This run uses the IHP SG13G2 PDK with a modified .lib file. The gates' delay, capacitance and power values were changed, so the results differ from those of the original IHP SG13G2. The other PDK files (.lef, .gds, wire RC) are unchanged.

==> src/rtl/fir_decim_pkg.sv <==
// Shared types and constants for the packet FIR decimator: FSM state type,
// default 21-tap Q15 low-pass coefficient set (sum = 32767), and trailer
// status bit positions. No ports; imported by fir_decim_avl.
package fir_decim_pkg;

  typedef enum logic [1:0] {
    IDLE    = 2'd0,
    HEADER  = 2'd1,
    PAYLOAD = 2'd2
  } state_e;

  localparam int DEF_TAPS = 21;

  // Symmetric low-pass, taps sum to 32767 (unity gain minus one LSB in Q15).
  localparam logic signed [15:0] DEF_COEF [DEF_TAPS] = '{
    -16'sd40, -16'sd90, -16'sd110, 16'sd0, 16'sd300, 16'sd700, 16'sd1400,
    16'sd2400, 16'sd3500, 16'sd4300, 16'sd8047, 16'sd4300, 16'sd3500,
    16'sd2400, 16'sd1400, 16'sd700, 16'sd300, 16'sd0, -16'sd110, -16'sd90,
    -16'sd40
  };

  // Trailer word: upper bits copied from the EOP word, low two bits are status.
  localparam int TRL_SHORT_BIT = 0;
  localparam int TRL_SAT_BIT   = 1;

  // Taps beyond the default set (NUM_TAPS > 21) start at zero.
  function automatic logic signed [15:0] default_coef(input int k);
    if (k >= 0 && k < DEF_TAPS) return DEF_COEF[k];
    return '0;
  endfunction

endpackage

==> src/rtl/fir_decim_fifo.sv <==
// 4-entry output FIFO holding {sop, eop, data}, with occupancy count.
// Latency: a write is visible at rd_data/count the cycle after wr_en.
// Backpressure: the writer must respect count; writes when full are dropped.
// Ports: clk/reset, wr_en/wr_data, rd_en/rd_data (head), count (0..4).
module fir_decim_fifo #(
  parameter int WIDTH = 18
) (
  input  logic             clk,
  input  logic             reset,
  input  logic             wr_en,
  input  logic [WIDTH-1:0] wr_data,
  input  logic             rd_en,
  output logic [WIDTH-1:0] rd_data,
  output logic [2:0]       count
);

  logic [WIDTH-1:0] mem_q [4];
  logic [WIDTH-1:0] mem_d [4];
  logic [1:0]       wp_q, wp_d, rp_q, rp_d;
  logic [2:0]       cnt_q, cnt_d;
  logic             do_wr, do_rd;

  always_comb begin
    do_wr = wr_en & (cnt_q != 3'd4);
    do_rd = rd_en & (cnt_q != 3'd0);
    for (int k = 0; k < 4; k++) mem_d[k] = mem_q[k];
    wp_d = wp_q;
    rp_d = rp_q;
    if (do_wr) begin
      mem_d[wp_q] = wr_data;
      wp_d        = wp_q + 2'd1;
    end
    if (do_rd) rp_d = rp_q + 2'd1;
    cnt_d = cnt_q + {2'b00, do_wr} - {2'b00, do_rd};
  end

  always_ff @(posedge clk or posedge reset) begin
    if (reset) begin
      for (int k = 0; k < 4; k++) mem_q[k] <= '0;
      wp_q  <= '0;
      rp_q  <= '0;
      cnt_q <= '0;
    end else begin
      for (int k = 0; k < 4; k++) mem_q[k] <= mem_d[k];
      wp_q  <= wp_d;
      rp_q  <= rp_d;
      cnt_q <= cnt_d;
    end
  end

  assign rd_data = mem_q[rp_q];
  assign count   = cnt_q;

endmodule

==> src/rtl/fir_decim_avl.sv <==
// Avalon-ST packet FIR low-pass + decimator: headers pass through, payload is
// filtered and decimated by FACTOR, EOP word becomes a status trailer.
// Latency: transfer -> FIFO write 1 cycle, -> out_valid 2 cycles (FIFO empty).
// Backpressure: in_ready = fifo_count <= 2, so one word in flight never overflows.
// Ports: in_* sink, out_* source, coef_* tap writes (used only when
// FIR_COEF_LOAD_EN is defined), busy, pkt_done (trailer written to FIFO).
module fir_decim_avl import fir_decim_pkg::*; #(
  parameter int DATA_WIDTH   = 16,
  parameter int COEF_WIDTH   = 16,
  parameter int NUM_TAPS     = 21,
  parameter int FACTOR       = 2,
  parameter int HEADER_WORDS = 3
) (
  input  logic                  clk,
  input  logic                  reset,
  output logic                  in_ready,
  input  logic                  in_valid,
  input  logic                  in_sop,
  input  logic                  in_eop,
  input  logic [DATA_WIDTH-1:0] in_data,
  input  logic                  out_ready,
  output logic                  out_valid,
  output logic                  out_sop,
  output logic                  out_eop,
  output logic [DATA_WIDTH-1:0] out_data,
  input  logic                  coef_wr,
  input  logic [5:0]            coef_addr,
  input  logic [COEF_WIDTH-1:0] coef_wdata,
  output logic                  busy,
  output logic                  pkt_done
);

  localparam int AW = DATA_WIDTH + COEF_WIDTH + 6;
  localparam int DL = (NUM_TAPS > 1) ? NUM_TAPS - 1 : 1;
  localparam logic signed [AW-1:0] RND     = AW'(1) << (COEF_WIDTH - 2);
  localparam logic signed [AW-1:0] SAT_MAX = (AW'(1) << (DATA_WIDTH - 1)) - AW'(1);
  localparam logic signed [AW-1:0] SAT_MIN = -(AW'(1) << (DATA_WIDTH - 1));

  state_e                       state_q, state_d;
  logic [3:0]                   hdr_cnt_q, hdr_cnt_d, ph_q, ph_d;
  logic [6:0]                   pcnt_q, pcnt_d;
  logic                         sat_q, sat_d, sop_pend_q, sop_pend_d, rdy_en_q, rdy_en_d;
  logic signed [DATA_WIDTH-1:0] taps_q [DL];
  logic signed [DATA_WIDTH-1:0] taps_d [DL];
  logic                         pipe_vld_q, pipe_vld_d, pipe_sop_q, pipe_sop_d;
  logic                         pipe_eop_q, pipe_eop_d;
  logic [DATA_WIDTH-1:0]        pipe_dat_q, pipe_dat_d;
  logic signed [COEF_WIDTH-1:0] coef [NUM_TAPS];
  logic signed [DATA_WIDTH-1:0] win [NUM_TAPS];
  logic signed [AW-1:0]         acc, rnd_sh;
  logic [DATA_WIDTH-1:0]        y_dat, trl_dat;
  logic                         y_sat, xfer, samp, samp_clr;
  logic [DATA_WIDTH+1:0]        head;
  logic [2:0]                   fifo_cnt;

`ifdef FIR_COEF_LOAD_EN
  logic signed [COEF_WIDTH-1:0] coef_q [NUM_TAPS];
  logic signed [COEF_WIDTH-1:0] coef_d [NUM_TAPS];

  // Addresses at or above NUM_TAPS match no tap and are dropped.
  always_comb begin
    for (int k = 0; k < NUM_TAPS; k++) begin
      coef_d[k] = coef_q[k];
      if (coef_wr && coef_addr == 6'(k)) coef_d[k] = coef_wdata;
    end
  end

  always_ff @(posedge clk or posedge reset) begin
    if (reset) for (int k = 0; k < NUM_TAPS; k++) coef_q[k] <= COEF_WIDTH'(default_coef(k));
    else       for (int k = 0; k < NUM_TAPS; k++) coef_q[k] <= coef_d[k];
  end

  always_comb for (int k = 0; k < NUM_TAPS; k++) coef[k] = coef_q[k];
`else
  logic unused_coef;
  assign unused_coef = ^{coef_wr, coef_addr, coef_wdata};
  always_comb for (int k = 0; k < NUM_TAPS; k++) coef[k] = COEF_WIDTH'(default_coef(k));
`endif

  assign xfer     = in_valid & in_ready;
  // In IDLE the incoming sample starts a fresh window (delay line cleared at SOP).
  assign samp_clr = (state_q == IDLE);
  assign samp     = xfer & ~in_eop &
                    ((state_q == PAYLOAD) | ((state_q == IDLE) & in_sop & (HEADER_WORDS == 0)));

  // Window of the filter including the sample being accepted this cycle.
  always_comb begin
    win[0] = in_data;
    for (int k = 1; k < NUM_TAPS; k++) win[k] = samp_clr ? '0 : taps_q[k-1];
    acc = '0;
    for (int k = 0; k < NUM_TAPS; k++) acc = acc + AW'(win[k]) * AW'(coef[k]);
    rnd_sh = (acc + RND) >>> (COEF_WIDTH - 1);
    y_sat  = 1'b1;
    if (rnd_sh > SAT_MAX)      y_dat = SAT_MAX[DATA_WIDTH-1:0];
    else if (rnd_sh < SAT_MIN) y_dat = SAT_MIN[DATA_WIDTH-1:0];
    else begin
      y_sat = 1'b0;
      y_dat = rnd_sh[DATA_WIDTH-1:0];
    end
  end

  // An EOP seen in IDLE is SOP+EOP: fresh flags, nothing filtered yet.
  always_comb begin
    trl_dat                = in_data;
    trl_dat[TRL_SAT_BIT]   = (state_q == IDLE) ? 1'b0 : sat_q;
    trl_dat[TRL_SHORT_BIT] = (state_q == IDLE) ? 1'b1 : (pcnt_q < 7'(NUM_TAPS));
  end

  always_comb begin
    state_d    = state_q;
    hdr_cnt_d  = hdr_cnt_q;
    ph_d       = ph_q;
    pcnt_d     = pcnt_q;
    sat_d      = sat_q;
    sop_pend_d = sop_pend_q;
    rdy_en_d   = 1'b1;
    for (int k = 0; k < DL; k++) taps_d[k] = taps_q[k];
    pipe_vld_d = 1'b0;
    pipe_sop_d = 1'b0;
    pipe_eop_d = 1'b0;
    pipe_dat_d = in_data;

    if (xfer) begin
      case (state_q)
        IDLE: if (in_sop) begin
          for (int k = 0; k < DL; k++) taps_d[k] = '0;
          sat_d      = 1'b0;
          pcnt_d     = '0;
          ph_d       = '0;
          hdr_cnt_d  = '0;
          sop_pend_d = 1'b1;
          if (in_eop) begin
            pipe_vld_d = 1'b1;
            pipe_sop_d = 1'b1;
            pipe_eop_d = 1'b1;
            pipe_dat_d = trl_dat;
            sop_pend_d = 1'b0;
          end else if (HEADER_WORDS > 0) begin
            pipe_vld_d = 1'b1;
            pipe_sop_d = 1'b1;
            sop_pend_d = 1'b0;
            hdr_cnt_d  = 4'd1;
            state_d    = (HEADER_WORDS == 1) ? PAYLOAD : HEADER;
          end else begin
            state_d = PAYLOAD;
          end
        end
        HEADER: begin
          pipe_vld_d = 1'b1;
          if (in_eop) begin
            pipe_eop_d = 1'b1;
            pipe_dat_d = trl_dat;
            state_d    = IDLE;
          end else begin
            hdr_cnt_d = hdr_cnt_q + 4'd1;
            if (hdr_cnt_q + 4'd1 == 4'(HEADER_WORDS)) state_d = PAYLOAD;
          end
        end
        PAYLOAD: if (in_eop) begin
          pipe_vld_d = 1'b1;
          pipe_sop_d = sop_pend_q;
          pipe_eop_d = 1'b1;
          pipe_dat_d = trl_dat;
          sop_pend_d = 1'b0;
          state_d    = IDLE;
        end
        default: state_d = IDLE;
      endcase
    end

    // ph_d/pcnt_d/sop_pend_d already hold the post-SOP-clear values here.
    if (samp) begin
      for (int k = 0; k < DL; k++) taps_d[k] = win[k];
      if (pcnt_d < 7'(NUM_TAPS)) pcnt_d = pcnt_d + 7'd1;
      if (ph_d == 4'(FACTOR - 1)) begin
        pipe_vld_d = 1'b1;
        pipe_sop_d = sop_pend_d;
        pipe_dat_d = y_dat;
        sop_pend_d = 1'b0;
        sat_d      = sat_d | y_sat;
        ph_d       = '0;
      end else begin
        ph_d = ph_d + 4'd1;
      end
    end
  end

  always_ff @(posedge clk or posedge reset) begin
    if (reset) begin
      state_q    <= IDLE;
      hdr_cnt_q  <= '0;
      ph_q       <= '0;
      pcnt_q     <= '0;
      sat_q      <= 1'b0;
      sop_pend_q <= 1'b0;
      rdy_en_q   <= 1'b0;
      for (int k = 0; k < DL; k++) taps_q[k] <= '0;
      pipe_vld_q <= 1'b0;
      pipe_sop_q <= 1'b0;
      pipe_eop_q <= 1'b0;
      pipe_dat_q <= '0;
    end else begin
      state_q    <= state_d;
      hdr_cnt_q  <= hdr_cnt_d;
      ph_q       <= ph_d;
      pcnt_q     <= pcnt_d;
      sat_q      <= sat_d;
      sop_pend_q <= sop_pend_d;
      rdy_en_q   <= rdy_en_d;
      for (int k = 0; k < DL; k++) taps_q[k] <= taps_d[k];
      pipe_vld_q <= pipe_vld_d;
      pipe_sop_q <= pipe_sop_d;
      pipe_eop_q <= pipe_eop_d;
      pipe_dat_q <= pipe_dat_d;
    end
  end

  fir_decim_fifo #(.WIDTH(DATA_WIDTH + 2)) u_fifo (
    .clk     (clk),
    .reset   (reset),
    .wr_en   (pipe_vld_q),
    .wr_data ({pipe_sop_q, pipe_eop_q, pipe_dat_q}),
    .rd_en   (out_valid & out_ready),
    .rd_data (head),
    .count   (fifo_cnt)
  );

  // rdy_en_q holds in_ready low until the first edge after reset.
  assign in_ready  = rdy_en_q & (fifo_cnt <= 3'd2);
  assign out_valid = (fifo_cnt != 3'd0);
  assign out_sop   = out_valid & head[DATA_WIDTH+1];
  assign out_eop   = out_valid & head[DATA_WIDTH];
  assign out_data  = out_valid ? head[DATA_WIDTH-1:0] : '0;
  assign busy      = (state_q != IDLE) | pipe_vld_q | out_valid;
  assign pkt_done  = pipe_vld_q & pipe_eop_q;

endmodule

==> config.mk <==
export PLATFORM = ihp-sg13g2
export DESIGN_NAME = fir_decim_avl
export DESIGN_NICKNAME = d
export VERILOG_FILES = /design/src/rtl/fir_decim_pkg.sv /design/src/rtl/fir_decim_fifo.sv /design/src/rtl/fir_decim_avl.sv
export SDC_FILE = /design/constraint.sdc
export NUM_CORES = 2
export LEC_CHECK = 0
export BUFFER_PORTS_ARGS = -buffer_cell sg13g2_buf_2
export CAP_MARGIN = 20
export CORE_ASPECT_RATIO = 0.6
export CORE_MARGIN = 20
export CORE_UTILIZATION = 60
export CTS_CLUSTER_DIAMETER = 80
export CTS_CLUSTER_SIZE = 4
export DETAILED_ROUTE_END_ITERATION = 7
export GPL_TIMING_DRIVEN = 1
export LIB_FILES = /design/modified/sg13g2_stdcell_typ_1p20V_25C.lib
export PLACE_DENSITY = 0.78
export SKIP_CTS_REPAIR_TIMING = 1
export SYNTH_ARGS = -nofsm -noshare
export SYNTH_HDL_FRONTEND = slang
export SYNTH_SLANG_ARGS = --single-unit
export TNS_END_PERCENT = 100
==> constraint.sdc <==
create_clock -name clk -period 11.6 [get_ports clk]
set_clock_uncertainty 0.2 [all_clocks]
set_input_delay 0.58 -clock clk [delete_from_list [all_inputs] [get_ports clk]]
set_output_delay 0.58 -clock clk [all_outputs]
set_load 0.05 [all_outputs]
==> ihp-sg13g2_excerpts/config.mk <==
# From ihp-sg13g2/config.mk (excerpt)
# A value set with ?= is a default, which the design's own settings replace.
export DONT_USE_CELLS += \
sg13g2_lgcp_1 \
sg13g2_sighold \
sg13g2_slgcp_1 \
sg13g2_dfrbp_2
export MIN_ROUTING_LAYER    ?= Metal2
export MAX_ROUTING_LAYER    ?= Metal5
==> ihp-sg13g2_excerpts/tech.lef <==
# From ihp-sg13g2/lef/sg13g2_tech.lef (excerpt)
LAYER Metal1
  TYPE ROUTING ;
  DIRECTION HORIZONTAL ;
  PITCH 0.42 ;
  WIDTH 0.16 ;
END Metal1
LAYER Metal2
  TYPE ROUTING ;
  DIRECTION VERTICAL ;
  PITCH 0.48 ;
  WIDTH 0.20 ;
END Metal2
LAYER Metal3
  TYPE ROUTING ;
  DIRECTION HORIZONTAL ;
  PITCH 0.42 ;
  WIDTH 0.20 ;
END Metal3
LAYER Metal4
  TYPE ROUTING ;
  DIRECTION VERTICAL ;
  PITCH 0.48 ;
  WIDTH 0.20 ;
END Metal4
LAYER Metal5
  TYPE ROUTING ;
  DIRECTION HORIZONTAL ;
  PITCH 0.42 ;
  WIDTH 0.20 ;
END Metal5
# From ihp-sg13g2/lef/sg13g2_stdcell.lef (excerpt)
SITE CoreSite
  CLASS CORE ;
  SIZE 0.48 BY 3.78 ;
END CoreSite
==> ihp-sg13g2_excerpts/setRC.tcl <==
# From ihp-sg13g2/setRC.tcl (excerpt)
# kohm/um and pF/um, for estimates until the routed wires are extracted.
set_layer_rc -layer Metal2 -resistance 2.53519E-03 -capacitance 1.69121E-04
set_layer_rc -layer Metal3 -resistance 1.54329E-03 -capacitance 1.82832E-04
set_layer_rc -layer Metal4 -resistance 6.31424E-04 -capacitance 1.66454E-04
set_layer_rc -layer Metal5 -resistance 6.84051E-04 -capacitance 8.57431E-05
set_wire_rc -signal -resistance 2.07259E-03 -capacitance 1.73072E-04
set_wire_rc -clock -resistance 2.48603E-03 -capacitance 1.44812E-04
==> ihp-sg13g2_excerpts/modified/cells.lib <==
/* modified .lib: these are not the original PDK's values */
/* An excerpt, not the whole library; the values are the modified ones that the flow read. It holds,
   for a selection of cell families, the type with the most total area after synthesis. It also
   covers part of the worst setup path after layout. Some of that path's arcs have their delay
   table, with only the index points near the path's slews and loads. Of an arc's conditions, only
   those that set its delay on the path are kept. The other tables are samples, cut to their first
   index points. Other cells, attributes and tables are omitted. */
/* /design/modified/sg13g2_stdcell_typ_1p20V_25C.lib (modified) */
library (sg13g2_stdcell_typ_1p20V_25C) {
  delay_model : table_lookup;
  capacitive_load_unit (1,pf);
  leakage_power_unit : "1pW";
  time_unit : "1ns";
  voltage_unit : "1V";
  input_threshold_pct_fall : 50;
  input_threshold_pct_rise : 50;
  nom_voltage : 1.2;
  output_threshold_pct_fall : 50;
  output_threshold_pct_rise : 50;
  slew_lower_threshold_pct_fall : 20;
  slew_lower_threshold_pct_rise : 20;
  slew_upper_threshold_pct_fall : 80;
  slew_upper_threshold_pct_rise : 80;
  power_lut_template (POWER_7x7ds1) {
    variable_1 : input_transition_time;
    variable_2 : total_output_net_capacitance;
  }
  lu_table_template (TIMING_DELAY_7x7ds1) {
    variable_1 : input_net_transition;
    variable_2 : total_output_net_capacitance;
  }
  power_lut_template (passive_POWER_7x1ds1) {
    variable_1 : input_transition_time;
  }
  cell (sg13g2_a21o_2) {
    area : 14.5152;
    pin (X) {
      direction : "output";
      function : "((A1*A2)+B1)";
      timing () {
        related_pin : "B1";
        timing_sense : positive_unate;
        timing_type : combinational;
        when : "(A1 * !A2)";
        cell_fall (TIMING_DELAY_7x7ds1) {
          index_1 ("0.0186, 0.0966, 0.174");
          index_2 ("0.001, 0.0468, 0.078");
          values ( \
            "0.185187, 0.308778, 0.368818", \
            "0.239906, 0.364026, 0.424438", \
            "0.285102, 0.411098, 0.471645" \
          );
        }
      }
    }
    pin (A1) {
      direction : "input";
      capacitance : 0.00362341;
    }
    pin (A2) {
      direction : "input";
      capacitance : 0.00361547;
    }
    pin (B1) {
      direction : "input";
      capacitance : 0.00343566;
    }
  }
  cell (sg13g2_a21oi_1) {
    area : 9.072;
    cell_leakage_power : 43.5013;
    pin (Y) {
      direction : "output";
      function : "!((A1*A2)+B1)";
    }
    pin (A1) {
      direction : "input";
      capacitance : 0.0037674;
    }
    pin (A2) {
      direction : "input";
      capacitance : 0.00381186;
    }
    pin (B1) {
      direction : "input";
      capacitance : 0.00359786;
    }
  }
  cell (sg13g2_and2_1) {
    area : 9.072;
    cell_leakage_power : 90.8226;
    pin (X) {
      direction : "output";
      function : "(A*B)";
    }
    pin (A) {
      direction : "input";
      capacitance : 0.0031782;
    }
    pin (B) {
      direction : "input";
      capacitance : 0.00317015;
    }
  }
  cell (sg13g2_and2_2) {
    area : 10.8864;
    pin (X) {
      direction : "output";
      function : "(A*B)";
      timing () {
        related_pin : "B";
        timing_sense : positive_unate;
        timing_type : combinational;
        cell_rise (TIMING_DELAY_7x7ds1) {
          index_1 ("0.0966, 0.174, 0.3294");
          index_2 ("0.001, 0.0468, 0.078");
          values ( \
            "0.17398, 0.287866, 0.351784", \
            "0.209682, 0.326112, 0.390104", \
            "0.263359, 0.385142, 0.449061" \
          );
        }
      }
    }
    pin (A) {
      direction : "input";
      capacitance : 0.0031733;
    }
    pin (B) {
      direction : "input";
      capacitance : 0.00319153;
    }
  }
  cell (sg13g2_buf_1) {
    area : 7.2576;
    cell_leakage_power : 67.2934;
    pin (X) {
      direction : "output";
      function : "A";
    }
    pin (A) {
      direction : "input";
      capacitance : 0.00210495;
    }
  }
  cell (sg13g2_buf_16) {
    area : 45.36;
    pin (X) {
      direction : "output";
      function : "A";
      timing () {
        related_pin : "A";
        timing_sense : positive_unate;
        timing_type : combinational;
        cell_fall (TIMING_DELAY_7x7ds1) {
          index_1 ("0.0186, 0.0966");
          index_2 ("0.001, 0.3744");
          values ( \
            "0.082691, 0.169724", \
            "0.131206, 0.219933" \
          );
        }
      }
    }
    pin (A) {
      direction : "input";
      capacitance : 0.0158564;
    }
  }
  cell (sg13g2_dfrbpq_1) {
    area : 48.9888;
    cell_leakage_power : 260.363;
    pin (Q) {
      direction : "output";
      function : "IQ";
      timing () {
        related_pin : "CLK";
        timing_sense : non_unate;
        timing_type : rising_edge;
        cell_rise (TIMING_DELAY_7x7ds1) {
          index_1 ("0.0186, 0.0966, 0.174");
          index_2 ("0.0234, 0.039, 0.0648");
          values ( \
            "0.245927, 0.294008, 0.373784", \
            "0.288269, 0.336479, 0.415857", \
            "0.316628, 0.364825, 0.444191" \
          );
        }
      }
    }
    pin (CLK) {
      direction : "input";
      capacitance : 0.00243732;
      internal_power () {
        rise_power (passive_POWER_7x1ds1) {
          index_1 ("0.0186, 0.0966, 0.174");
          values ( \
            "0.0082851, 0.00799537, 0.00801517" \
          );
        }
      }
    }
    pin (D) {
      direction : "input";
      capacitance : 0.00124927;
    }
    pin (RESET_B) {
      direction : "input";
      capacitance : 0.00447626;
    }
    ff (IQ,IQN) {
      clear : "RESET_B'";
      clocked_on : "CLK";
      next_state : "D";
    }
  }
  cell (sg13g2_inv_1) {
    area : 5.4432;
    cell_leakage_power : 28.3514;
    pin (Y) {
      direction : "output";
      function : "!(A)";
      timing () {
        related_pin : "A";
        timing_sense : negative_unate;
        timing_type : combinational;
        cell_rise (TIMING_DELAY_7x7ds1) {
          index_1 ("0.0186, 0.0966, 0.174");
          index_2 ("0.001, 0.0234");
          values ( \
            "0.0296132, 0.122252", \
            "0.0573601, 0.183426", \
            "0.0712214, 0.231883" \
          );
        }
      }
    }
    pin (A) {
      direction : "input";
      capacitance : 0.00246601;
    }
  }
  cell (sg13g2_mux2_1) {
    area : 18.144;
    cell_leakage_power : 145.34;
    pin (X) {
      direction : "output";
      function : "(!S*A0)+(S*A1)";
      timing () {
        related_pin : "A0";
        timing_sense : positive_unate;
        timing_type : combinational;
        cell_rise (TIMING_DELAY_7x7ds1) {
          index_1 ("0.0186, 0.0966");
          index_2 ("0.001, 0.0234");
          values ( \
            "0.099536, 0.188509", \
            "0.144279, 0.233672" \
          );
        }
      }
    }
    pin (A0) {
      direction : "input";
      capacitance : 0.00250249;
    }
    pin (A1) {
      direction : "input";
      capacitance : 0.00259615;
    }
    pin (S) {
      direction : "input";
      capacitance : 0.00454528;
    }
  }
  cell (sg13g2_nand2_1) {
    area : 7.2576;
    cell_leakage_power : 41.4353;
    pin (Y) {
      direction : "output";
      function : "!(A*B)";
    }
    pin (A) {
      direction : "input";
      capacitance : 0.00300137;
    }
    pin (B) {
      direction : "input";
      capacitance : 0.00309724;
    }
  }
  cell (sg13g2_nand3_1) {
    area : 9.072;
    pin (Y) {
      direction : "output";
      function : "!(A*B*C)";
      timing () {
        related_pin : "B";
        timing_sense : negative_unate;
        timing_type : combinational;
        cell_fall (TIMING_DELAY_7x7ds1) {
          index_1 ("0.174, 0.3294");
          index_2 ("0.001, 0.0234");
          values ( \
            "0.135976, 0.359002", \
            "0.168554, 0.435023" \
          );
        }
      }
    }
    pin (A) {
      direction : "input";
      capacitance : 0.00299496;
    }
    pin (B) {
      direction : "input";
      capacitance : 0.00312987;
    }
    pin (C) {
      direction : "input";
      capacitance : 0.00309834;
    }
  }
  cell (sg13g2_nor2_1) {
    area : 7.2576;
    cell_leakage_power : 52.2418;
    pin (Y) {
      direction : "output";
      function : "!(A+B)";
      timing () {
        related_pin : "A";
        timing_sense : negative_unate;
        timing_type : combinational;
        cell_rise (TIMING_DELAY_7x7ds1) {
          index_1 ("0.0186, 0.0966");
          index_2 ("0.001, 0.0234, 0.039");
          values ( \
            "0.0583076, 0.240355, 0.365147", \
            "0.0911987, 0.283616, 0.408828" \
          );
        }
      }
    }
    pin (A) {
      direction : "input";
      capacitance : 0.00331434;
    }
    pin (B) {
      direction : "input";
      capacitance : 0.00318178;
    }
  }
  cell (sg13g2_o21ai_1) {
    area : 9.072;
    cell_leakage_power : 54.4552;
    pin (Y) {
      direction : "output";
      function : "!((A1+A2)*B1)";
      timing () {
        related_pin : "A1";
        timing_sense : negative_unate;
        timing_type : combinational;
        cell_rise (TIMING_DELAY_7x7ds1) {
          index_1 ("0.0186, 0.0966");
          index_2 ("0.001, 0.0234");
          values ( \
            "0.0868939, 0.290715", \
            "0.123953, 0.332842" \
          );
        }
      }
      internal_power () {
        related_pin : "B1";
        rise_power (POWER_7x7ds1) {
          index_1 ("0.0186, 0.0966");
          index_2 ("0.001, 0.0234, 0.039");
          values ( \
            "0.00179519, 0.00233957, 0.00233149", \
            "0.00163261, 0.00208938, 0.00213069" \
          );
        }
      }
    }
    pin (A1) {
      direction : "input";
      capacitance : 0.00333783;
    }
    pin (A2) {
      direction : "input";
      capacitance : 0.00330719;
    }
    pin (B1) {
      direction : "input";
      capacitance : 0.00317753;
    }
  }
  cell (sg13g2_or2_1) {
    area : 9.072;
    cell_leakage_power : 55.1496;
    pin (X) {
      direction : "output";
      function : "(A+B)";
      timing () {
        related_pin : "A";
        timing_sense : positive_unate;
        timing_type : combinational;
        cell_rise (TIMING_DELAY_7x7ds1) {
          index_1 ("0.0186, 0.0966, 0.174");
          index_2 ("0.001, 0.0234");
          values ( \
            "0.0749677, 0.162714", \
            "0.124395, 0.212837", \
            "0.156271, 0.245869" \
          );
        }
      }
    }
    pin (A) {
      direction : "input";
      capacitance : 0.00239469;
    }
    pin (B) {
      direction : "input";
      capacitance : 0.00222821;
    }
  }
  cell (sg13g2_tiehi) {
    area : 7.2576;
    cell_leakage_power : 21.4845;
    pin (L_HI) {
      direction : "output";
      function : "1";
    }
  }
  cell (sg13g2_xnor2_1) {
    area : 14.5152;
    cell_leakage_power : 95.4358;
    pin (Y) {
      direction : "output";
      function : "!(A^B)";
      timing () {
        related_pin : "A";
        timing_sense : positive_unate;
        timing_type : combinational;
        when : "B";
        cell_fall (TIMING_DELAY_7x7ds1) {
          index_1 ("0.0966, 0.174");
          index_2 ("0.001, 0.0234");
          values ( \
            "0.163303, 0.311652", \
            "0.199166, 0.348246" \
          );
        }
      }
      internal_power () {
        related_pin : "B";
        rise_power (POWER_7x7ds1) {
          index_1 ("0.0186, 0.0966, 0.174");
          index_2 ("0.001, 0.0234");
          values ( \
            "0.0058069, 0.00578277", \
            "0.00556075, 0.00567584", \
            "0.00556483, 0.00568601" \
          );
        }
      }
    }
    pin (A) {
      direction : "input";
      capacitance : 0.00640884;
    }
    pin (B) {
      direction : "input";
      capacitance : 0.00580067;
    }
  }
}
The following results are with the modified .lib, not the original.
* Word-level counts from Yosys, hierarchy flattened
Cells that the tools add are included.
Widths: inputs -> output; s select.
** Word-level totals
- Memories kept :: 0
- Logic and storage cells :: 217
- Bits in latches :: 0
- Output and inout bits :: 22
- Bits in writable memories :: 0
- ROM bits :: 0
- Register bits after elaboration :: 438
- Input port bits :: 45
** Operators by class
- Magnitude comparators :: 8
- Eq/ne operators :: 10
- $add $sub $neg :: 26
- Divide/modulo/power cells :: 0
- $mul :: 19
- Shifts and indexed selects :: 0
- Mux-type cells :: 88
- Bitwise gates (word level) :: 16
- Reductions and logical operators :: 12
** Operators by type and width (number)
- $mux 320 :: 4
- $mux 16 :: 25
- $mul 16x9->25 const B :: 4
- $mul 16x8->24 const B :: 4
- $mul 16x7->23 const B :: 4
- $add 38x24->38 :: 2
- $bwmux 72 :: 1
- $mul 16x12->28 const B :: 2
- $mul 16x11->27 const B :: 2
- $mux 18 :: 3
- $mul 16x4->20 const B :: 2
- $add 37x27->38 :: 1
- $add 38x16->38 const B :: 1
- $add 38x23->38 :: 1
- $add 38x26->38 :: 1
- $add 36x28->37 :: 1
- $add 35x29->36 :: 1
- $bmux 18 s2 :: 1
- $demux 18 s2 :: 1
- $add 34x29->35 :: 1
- $mux 7 :: 5
- $add 33x30->34 :: 1
- $add 32x30->33 :: 1
- $add 31x30->32 :: 1
- other kinds (45) :: 109

* Longest topological paths before layout
- Depth after elaboration :: 28
- Depth in mapped cells :: 66
- Gate-level depth less buffers :: 42

* Modules after synthesis
A second synthesis with hierarchy kept.
** Second synthesis, totals
- Cell total of the unflattened synthesis :: 17554
- Area total of the unflattened synthesis :: 192687.1 sq um
** Modules (own cells, without submodules)
- fir_decim_avl :: cells each 17330, area each 186097.2 sq um, instances 1, seq. area each 17587.0 sq um
- fir_decim_fifo :: cells each 224, area each 6589.9 sq um, instances 1, seq. area each 3870.1 sq um

* Worst setup path after synthesis
No wires, ideal clock.
- Path type :: register -> register
- From :: register taps_q[128] (netlist bit)
- To :: register pipe_dat_q[8]
- Clock period less this slack :: 11.072 ns
- Stages on the path, launching flop included :: 50
- Required time :: 11.262 ns
- Path slack :: 0.528 ns
- Library setup time :: 0.138 ns
- Buffers on the path :: 8
- Data arrival time :: 10.734 ns
- Path through :: dfrbpq_1 buf_16 xnor2_1 xnor2_1 xor2_1 a221oi_1 buf_4 o21ai_1 a221oi_1 buf_2 a21o_1 a21oi_1 or4_1 buf_4 a21o_1 buf_4 a221oi_1 a21oi_2 [14 not listed] xnor2_1 xor2_1 xnor2_1 xor2_1 xor2_1 nand2b_1 a21oi_2 a21oi_2 and3_2 o21ai_1 nand3_1 a21o_2 o21ai_1 xnor2_1 a21oi_2 buf_8 buf_16 a21o_1
** On the way
- Cells in the longest elaborated chain, start to end :: 16
- Elaborated cells on any way between the ends :: 17
- Classes of those cells :: add/sub: 9; mul: 1; order compare: 2; mux: 5
** RTL lines
- from (decl) :: RTL line fir_decim_avl.sv:43 : logic signed [DATA_WIDTH-1:0] taps_q [DL];
- $mux 16 * :: RTL line fir_decim_avl.sv:89 : for (int k = 1; k < NUM_TAPS; k++) win[k] = samp_clr ? '0 : taps_q[k-1];
- $mul 16x11->27 * :: RTL line fir_decim_avl.sv:91 : for (int k = 0; k < NUM_TAPS; k++) acc = acc + AW'(win[k]) * AW'(coef[k]);
- $add 34x29->35 * :: RTL line fir_decim_avl.sv:91
- $add 35x29->36 * :: RTL line fir_decim_avl.sv:91
- $add 36x28->37 * :: RTL line fir_decim_avl.sv:91
- $add 37x27->38 * :: RTL line fir_decim_avl.sv:91
- $add 38x26->38 * :: RTL line fir_decim_avl.sv:91
- $add 38x24->38 * (2 in series) :: RTL line fir_decim_avl.sv:91
- $add 38x23->38 * :: RTL line fir_decim_avl.sv:91
- $add 38x16->38 * :: RTL line fir_decim_avl.sv:92 : rnd_sh = (acc + RND) >>> (COEF_WIDTH - 1);
- $lt 23x16->1 :: RTL line fir_decim_avl.sv:95 : else if (rnd_sh < SAT_MIN) y_dat = SAT_MIN[DATA_WIDTH-1:0];
- $mux 16 :: RTL line fir_decim_avl.sv:95
- $mux 16 * :: RTL line fir_decim_avl.sv:94 : if (rnd_sh > SAT_MAX) y_dat = SAT_MAX[DATA_WIDTH-1:0];
- $mux 16 * :: RTL line fir_decim_avl.sv:175 : if (ph_d == 4'(FACTOR - 1)) begin
- $mux 16 * :: RTL line fir_decim_avl.sv:172 : if (samp) begin
- net pipe_dat_d[8] :: RTL line fir_decim_avl.sv:47 : logic [DATA_WIDTH-1:0] pipe_dat_q, pipe_dat_d;
- to (signal assigned) :: RTL line fir_decim_avl.sv:214 : pipe_dat_q <= pipe_dat_d;
- to (decl) :: RTL line fir_decim_avl.sv:47
Mark *: on every way through the listed nets, which the timed path passes. The rest lies on a longest branch.
A chain may end at the register's enable or synchronous reset.

* Final worst setup path
- From :: register taps_q[245] (netlist bit)
- To :: register pipe_dat_q[0]
** On the way
- Cells in the longest elaborated chain, start to end :: 23
- Elaborated cells on any way between the ends :: 24
- Classes of those cells :: add/sub: 16; mul: 1; order compare: 2; mux: 5
** RTL lines (RTL line)
- $mux 16 * :: fir_decim_avl.sv:89
- $mul 16x9->25 * :: fir_decim_avl.sv:91
- $add 27x27->28 * :: fir_decim_avl.sv:91
- $add 28x28->29 * :: fir_decim_avl.sv:91
- $add 29x29->30 * :: fir_decim_avl.sv:91
- $add 30x29->31 * :: fir_decim_avl.sv:91
- $add 31x30->32 * :: fir_decim_avl.sv:91
- $add 32x30->33 * :: fir_decim_avl.sv:91
- [8 not listed]
- $add 38x23->38 * :: fir_decim_avl.sv:91
- $add 38x16->38 * :: fir_decim_avl.sv:92
- $lt 23x16->1 :: fir_decim_avl.sv:95
- $mux 16 :: fir_decim_avl.sv:95
- $mux 16 * :: fir_decim_avl.sv:94
- $mux 16 * :: fir_decim_avl.sv:175
- $mux 16 * :: fir_decim_avl.sv:172
- net pipe_dat_d[0] :: fir_decim_avl.sv:47
Marked as above.

* Cells and area after synthesis, for the excerpt's cell types
** Instances and area
- xnor2_1 :: number 2073, area 30090.0 sq um
- dfrbpq_1 :: number 438, area 21457.1 sq um
- o21ai_1 :: number 1622, area 14714.8 sq um
- buf_1 :: number 1667, area 12098.4 sq um
- a21oi_1 :: number 1262, area 11448.9 sq um
- nand2_1 :: number 1566, area 11365.4 sq um
- nor2_1 :: number 1523, area 11053.3 sq um
- mux2_1 :: number 319, area 5787.9 sq um
- nand3_1 :: number 534, area 4844.4 sq um
- inv_1 :: number 771, area 4196.7 sq um
- and2_1 :: number 444, area 4028.0 sq um
- or2_1 :: number 298, area 2703.5 sq um
- buf_16 :: number 12, area 544.3 sq um
- a21o_2 :: number 1, area 14.5 sq um
- and2_2 :: number 1, area 10.9 sq um
- tiehi :: number 1, area 7.3 sq um
- types not in the excerpt (28) :: number 4998, area 60299.6 sq um
- total :: number 17530, area 194665.0 sq um

* Cell delays on the worst setup path of the routed design
With extracted wires. A load is pins plus wire; the timer also models wire resistance, so a delay can differ from the table's value at that load.
** Start of the path
- Path type :: register -> register
- Launch clock arrival :: 0.5101 ns
** Arc by arc
- dfrbpq_1 :: arc CLK to Q, edge in and out rise to rise, wire delay to the input 0.0000 ns, input slew 0.0255 ns, fanout 7, load 0.0402 pF, arc delay 0.3010 ns, arrival at the output 0.8111 ns
- xor2_1 :: arc A to X, edge in and out rise to rise, wire delay to the input 0.0008 ns, input slew 0.1862 ns, fanout 4, load 0.0222 pF, arc delay 0.4008 ns, arrival at the output 1.2128 ns
- buf_1 :: arc A to X, edge in and out rise to rise, wire delay to the input 0.0003 ns, input slew 0.3299 ns, fanout 1, load 0.0144 pF, arc delay 0.2287 ns, arrival at the output 1.4417 ns
- xnor2_1 :: arc B to Y, edge in and out rise to rise, wire delay to the input 0.0004 ns, input slew 0.0953 ns, fanout 1, load 0.0069 pF, arc delay 0.1800 ns, arrival at the output 1.6222 ns
- nand2_1 :: arc B to Y, edge in and out rise to fall, wire delay to the input 0.0001 ns, input slew 0.1751 ns, fanout 3, load 0.0212 pF, arc delay 0.2605 ns, arrival at the output 1.8827 ns
- xnor2_1 :: arc A to Y, edge in and out fall to rise, wire delay to the input 0.0004 ns, input slew 0.2105 ns, fanout 1, load 0.0109 pF, arc delay 0.2630 ns, arrival at the output 2.1462 ns
- xnor2_1 :: arc A to Y, edge in and out rise to rise, wire delay to the input 0.0002 ns, input slew 0.2005 ns, fanout 3, load 0.0156 pF, arc delay 0.3088 ns, arrival at the output 2.4552 ns
- buf_1 :: arc A to X, edge in and out rise to rise, wire delay to the input 0.0001 ns, input slew 0.2640 ns, fanout 1, load 0.0044 pF, arc delay 0.1718 ns, arrival at the output 2.6271 ns
- a21oi_1 :: arc B1 to Y, edge in and out rise to fall, wire delay to the input 0.0000 ns, input slew 0.0482 ns, fanout 1, load 0.0051 pF, arc delay 0.0668 ns, arrival at the output 2.6940 ns
- a21o_2 :: arc B1 to X, edge in and out fall to fall, wire delay to the input 0.0000 ns, input slew 0.1111 ns, fanout 5, load 0.0344 pF, arc delay 0.3388 ns, arrival at the output 3.0329 ns
- xnor2_1 :: arc A to Y, edge in and out fall to fall, wire delay to the input 0.0004 ns, input slew 0.1265 ns, fanout 2, load 0.0094 pF, arc delay 0.2325 ns, arrival at the output 3.2658 ns
- buf_1 :: arc A to X, edge in and out fall to fall, wire delay to the input 0.0001 ns, input slew 0.1238 ns, fanout 3, load 0.0157 pF, arc delay 0.1702 ns, arrival at the output 3.4362 ns
- [28 not listed]
- and2_2 :: arc B to X, edge in and out rise to rise, wire delay to the input 0.0000 ns, input slew 0.2058 ns, fanout 3, load 0.0184 pF, arc delay 0.2652 ns, arrival at the output 10.2330 ns
- a21oi_2 :: arc A1 to Y, edge in and out rise to fall, wire delay to the input 0.0002 ns, input slew 0.0828 ns, fanout 1, load 0.0073 pF, arc delay 0.1182 ns, arrival at the output 10.3515 ns
- and3_2 :: arc B to X, edge in and out fall to fall, wire delay to the input 0.0001 ns, input slew 0.0886 ns, fanout 2, load 0.0130 pF, arc delay 0.1910 ns, arrival at the output 10.5426 ns
- o21ai_1 :: arc A1 to Y, edge in and out fall to rise, wire delay to the input 0.0003 ns, input slew 0.0527 ns, fanout 3, load 0.0122 pF, arc delay 0.2056 ns, arrival at the output 10.7484 ns
- nand3_1 :: arc B to Y, edge in and out rise to fall, wire delay to the input 0.0001 ns, input slew 0.2006 ns, fanout 1, load 0.0042 pF, arc delay 0.1749 ns, arrival at the output 10.9235 ns
- a21o_2 :: arc A2 to X, edge in and out fall to fall, wire delay to the input 0.0000 ns, input slew 0.1127 ns, fanout 2, load 0.0067 pF, arc delay 0.2758 ns, arrival at the output 11.1994 ns
- o21ai_1 :: arc A1 to Y, edge in and out fall to rise, wire delay to the input 0.0000 ns, input slew 0.0594 ns, fanout 1, load 0.0098 pF, arc delay 0.1872 ns, arrival at the output 11.3866 ns
- xnor2_1 :: arc A to Y, edge in and out rise to rise, wire delay to the input 0.0001 ns, input slew 0.1696 ns, fanout 2, load 0.0130 pF, arc delay 0.2700 ns, arrival at the output 11.6568 ns
- a21oi_2 :: arc A1 to Y, edge in and out rise to fall, wire delay to the input 0.0001 ns, input slew 0.2175 ns, fanout 1, load 0.0106 pF, arc delay 0.1872 ns, arrival at the output 11.8440 ns
- buf_8 :: arc A to X, edge in and out fall to fall, wire delay to the input 0.0002 ns, input slew 0.1540 ns, fanout 4, load 0.0563 pF, arc delay 0.1811 ns, arrival at the output 12.0253 ns
- buf_16 :: arc A to X, edge in and out fall to fall, wire delay to the input 0.0023 ns, input slew 0.0523 ns, fanout 8, load 0.0480 pF, arc delay 0.1144 ns, arrival at the output 12.1420 ns
- a21o_1 :: arc A1 to X, edge in and out fall to fall, wire delay to the input 0.0007 ns, input slew 0.0334 ns, fanout 1, load 0.0034 pF, arc delay 0.1674 ns, arrival at the output 12.3102 ns
** At the end point
- Data arrival time :: 12.3102 ns
- Required time :: 11.7785 ns
- Path slack :: -0.5317 ns

The following results are with the modified .lib, not the original.
==> metrics.md <==
| Metric | Value |
|---|---|
| CTS tree | built |
| Period utilization | 1.05 |
| DRT iter0 DRCs | 11.0k |
| Syn Nets | 17.6k |
| Max Freq | 0.0824 GHz |
| Top Usage Layer GRT | Metal2 |
| Ports | 67 |
| Number of global-route vias before repair | 122k |
| Total GRT Usage | 0.178 |
| Data required, critical path | 11.78 ns |
| Cell Count Post-Placement | 19.2k |
| Metal4 global-route usage | 0.00918 |
| Post-layout min period | 12.13 ns |
| Crit Path Class | flop to flop |
| DRT Wirelength | 554000 um |
| Die width | 775 um |
| Cell mode on critical path | xnor2_1 |
| Setup Viol. Count Final | 17 |
| Clock slew at reported path FFs | 0.03 ns |
| Power per cell area | 51.5 nW/um^2 |
| Area grow syn2layout | 12.7% |
| Placed cell area | 206000 um^2 |
| First-pass GRT wire length | 815000 um |
| Fin. Hold Viols | 0 |
| Die height | 481 um |
| Slew @ Worst Pin | 1.45 ns |
| Die Footprint | 373000 um^2 |
| Post-DR vias/cell | 6.66 |
| DP Wirelength | 449000 um |
| Hold Crit Class | flop to flop |
| Reg2Reg Setup Slack | -0.53 ns |
| Antenna Nets Post-Route | 0 |
| Pins over their fanout limit | 1 |
| Unrepaired setup endpoints after global routing | true |
| DRT Pass-1 Iters | 5 |
| Port bufs | 43 |
| # fillers | 16.5k |
| Sequential share of the synthesized area | 0.110 |
| GRT Metal3 Usage | 0.330 |
| Peak VDD IR | 11700 uV |
| Design Area, Final | 219000 um^2 |
| Root buffer cell | buf_16 |
| Total gr overflow | 0 |
| Tap cells | 0 |
| Distinct cell type count after synthesis | 44 |
| CP startpoint kind | flop |
| Clk sinks | 438 |
| Power consumption | 11.3 mW |
| Share of cells above drive strength 1 | 0.0641 |
| Worst path arrival time | 12.31 ns |
| Final cell count without fillers | 19.9k |
| Relative slew slack | 0.420 |
| Clock buffer depth | 4 |
| Largest net degree at the start of global routing | 9 |
| GPL Wtd Cong | 0.602 |
| Mapped cell area | 195000 um^2 |
| DRC violations left | 0 |
| Pins Over Slew Limit | 0 |
| Leakage | 3340 nW |
| Yosys warns | 1 |
| Final #Nets | 20.0k |
| Core Box Area | 322000 um^2 |
| Top FF cell, synth | dfrbpq_1 |
| Initial Util | 0.604 |
| CTS buffer count | 155 |
| Flops & latches, synth | 438 |
| Maxcap violations | 0 |
| Max stage delay on crit path | 0.40 ns |
| Initial antenna violation count | 0 |
| Critical Path Fanout Max | 8 |
| Worst skew pair latency | 0.53 ns |
| Post-layout worst setup margin | -0.532 ns |
| CP Capture Type | flop |
| Slowest-stage cell, CP | xor2_1 |
| Syn Area/Cell | 11.1 um^2 |
| WL per Instance | 27.8 um |
| DR vias | 133k |
| Routing usage on Metal2 | 0.357 |
| Num rows | 116 |
| Post-Syn Instances | 17.5k |
| H-tree depth | 5 |
| Violated checks | fanout limit, setup timing |
| Status | finished, violations left |
==> critical path: cells and delay by family (launching register included) <==
family / cells / cell delay (ns)
simple gates: 7 / 1.57
flops: 1 / 0.30
xor+xnor: 18 / 4.69
compound gates: 17 / 3.66
buf+inv: 9 / 1.57
==> registers in the layout (all words and copies together), names as in the netlist <==
name	cells
ph_q	4
sop_pend_q	1
hdr_cnt_q	4
u_fifo.wp_q	2
pipe_dat_q	16
pcnt_q	7
rdy_en_q	1
pipe_vld_q	1
u_fifo.rp_q	2
state_q	2
pipe_eop_q	1
taps_q	320
u_fifo.count	3
pipe_sop_q	1
u_fifo.mem_q	72
sat_q	1
==> per-stage QoR <==
| stage | utilization | setup WS [ns] | hold WS [ns] | TNS (ns) |
|---|---|---|---|---|
| after floorplan | - | 0.528 | 0.112 | 0 |
| after global placement | 0.639 | -0.112 | 0.126 | -1.45 |
| after detailed placement | 0.640 | -0.790 | 0.127 | -12.54 |
| after CTS | 0.664 | -0.888 | 0.108 | -13.94 |
| after global routing | 0.681 | -0.960 | 0.128 | -15.39 |
| final | 0.681 | -0.532 | 0.135 | -8.22 |
==> path summary, 6_finish.rpt <==
path	startpoint	to	cells past startpoint
max	taps_q[245]	pipe_dat_q[0]	51
min	pcnt_q[5]	pcnt_q[5]	1
max reg2reg	taps_q[245]	pipe_dat_q[0]	51
min reg2reg	pcnt_q[5]	pcnt_q[5]	1
max in group asynchronous	reset	taps_q[316]	8
min in group asynchronous	reset	taps_q[132]	2
==> synthesized netlist by cell type (all sizes together) (427+ instances only) <==
cell | instances | area [um^2]
buf | 2292 | 20800
xnor2 | 2073 | 30100
inv | 776 | 4230
nor2 | 1532 | 11200
a21oi | 1287 | 11800
a22oi | 581 | 6300
nand3 | 534 | 4840
dfrbpq | 438 | 21500
nand2b | 450 | 4090
o21ai | 1622 | 14700
a21o | 475 | 6030
nor3 | 432 | 3980
nand2 | 1571 | 11400
and2 | 445 | 4040
xor2 | 713 | 10300
nor2b | 427 | 3880
==> layout by cell type, fill, tap and decap left out, types with 27 or more instances in the layout <==
| cell | instances |
|---|---|
| nand4_1 | 177 |
| and4_1 | 76 |
| nand2_1 | 1554 |
| or4_1 | 39 |
| nor2_1 | 1506 |
| or2_1 | 298 |
| nand3_1 | 534 |
| buf_1 | 3651 |
| nand2b_1 | 447 |
| buf_2 | 623 |
| o21ai_1 | 1622 |
| buf_16 | 171 |
| inv_1 | 769 |
| xor2_1 | 713 |
| a22oi_1 | 581 |
| xnor2_1 | 2073 |
| and3_1 | 169 |
| a21oi_1 | 1207 |
| nor4_1 | 123 |
| buf_4 | 86 |
| and2_1 | 442 |
| dfrbpq_1 | 424 |
| or3_1 | 151 |
| a21o_1 | 463 |
| a21oi_2 | 80 |
| nor3_1 | 405 |
| nor2b_1 | 410 |
| buf_8 | 149 |
| mux2_1 | 318 |
| nor3_2 | 27 |
| nand3b_1 | 119 |
| a221oi_1 | 360 |
==> cell type report <==
| class | instances | area [um^2] | share of cell area |
|---|---|---|---|
| flip-flops and latches | 438 | 21500 | 0.0979 |
| clock buffers | 169 | 7670 | 0.0349 |
| multi-input cells | 14000 | 149000 | 0.679 |
| repair buffers | 4511 | 37000 | 0.169 |
| diodes | 2 | 10.9 | 0.0000496 |
| clock inverters | 13 | 79.8 | 0.000364 |
| tie cells | 1 | 7.26 | 0.0000331 |
| inverters | 776 | 4250 | 0.0194 |
==> cell families after synthesis <==
group / count (synthesis) / synth area share
other cells: 1 / 0.0000373
flops: 438 / 0.110
mux: 341 / 0.0340
simple gates: 6571 / 0.293
compound gates: 4325 / 0.226
buf+inv: 3068 / 0.129
xor+xnor: 2786 / 0.208
==> metal layers <==
metal,wire [um],share of wire,vias up
Metal1,-,-,63500
Metal2,216000,0.39,60000
Metal3,271000,0.49,8593
Metal4,49300,0.089,724
Metal5,17600,0.032,-
==> report_power, final <==
part	switching [mW]	internal (mW)	total [mW]
combinational	4.55	2.58	7.14
sequential	0.0772	1.68	1.76
clock	0.781	1.63	2.41
No activity file was read; power rests on OpenSTA's default activity.
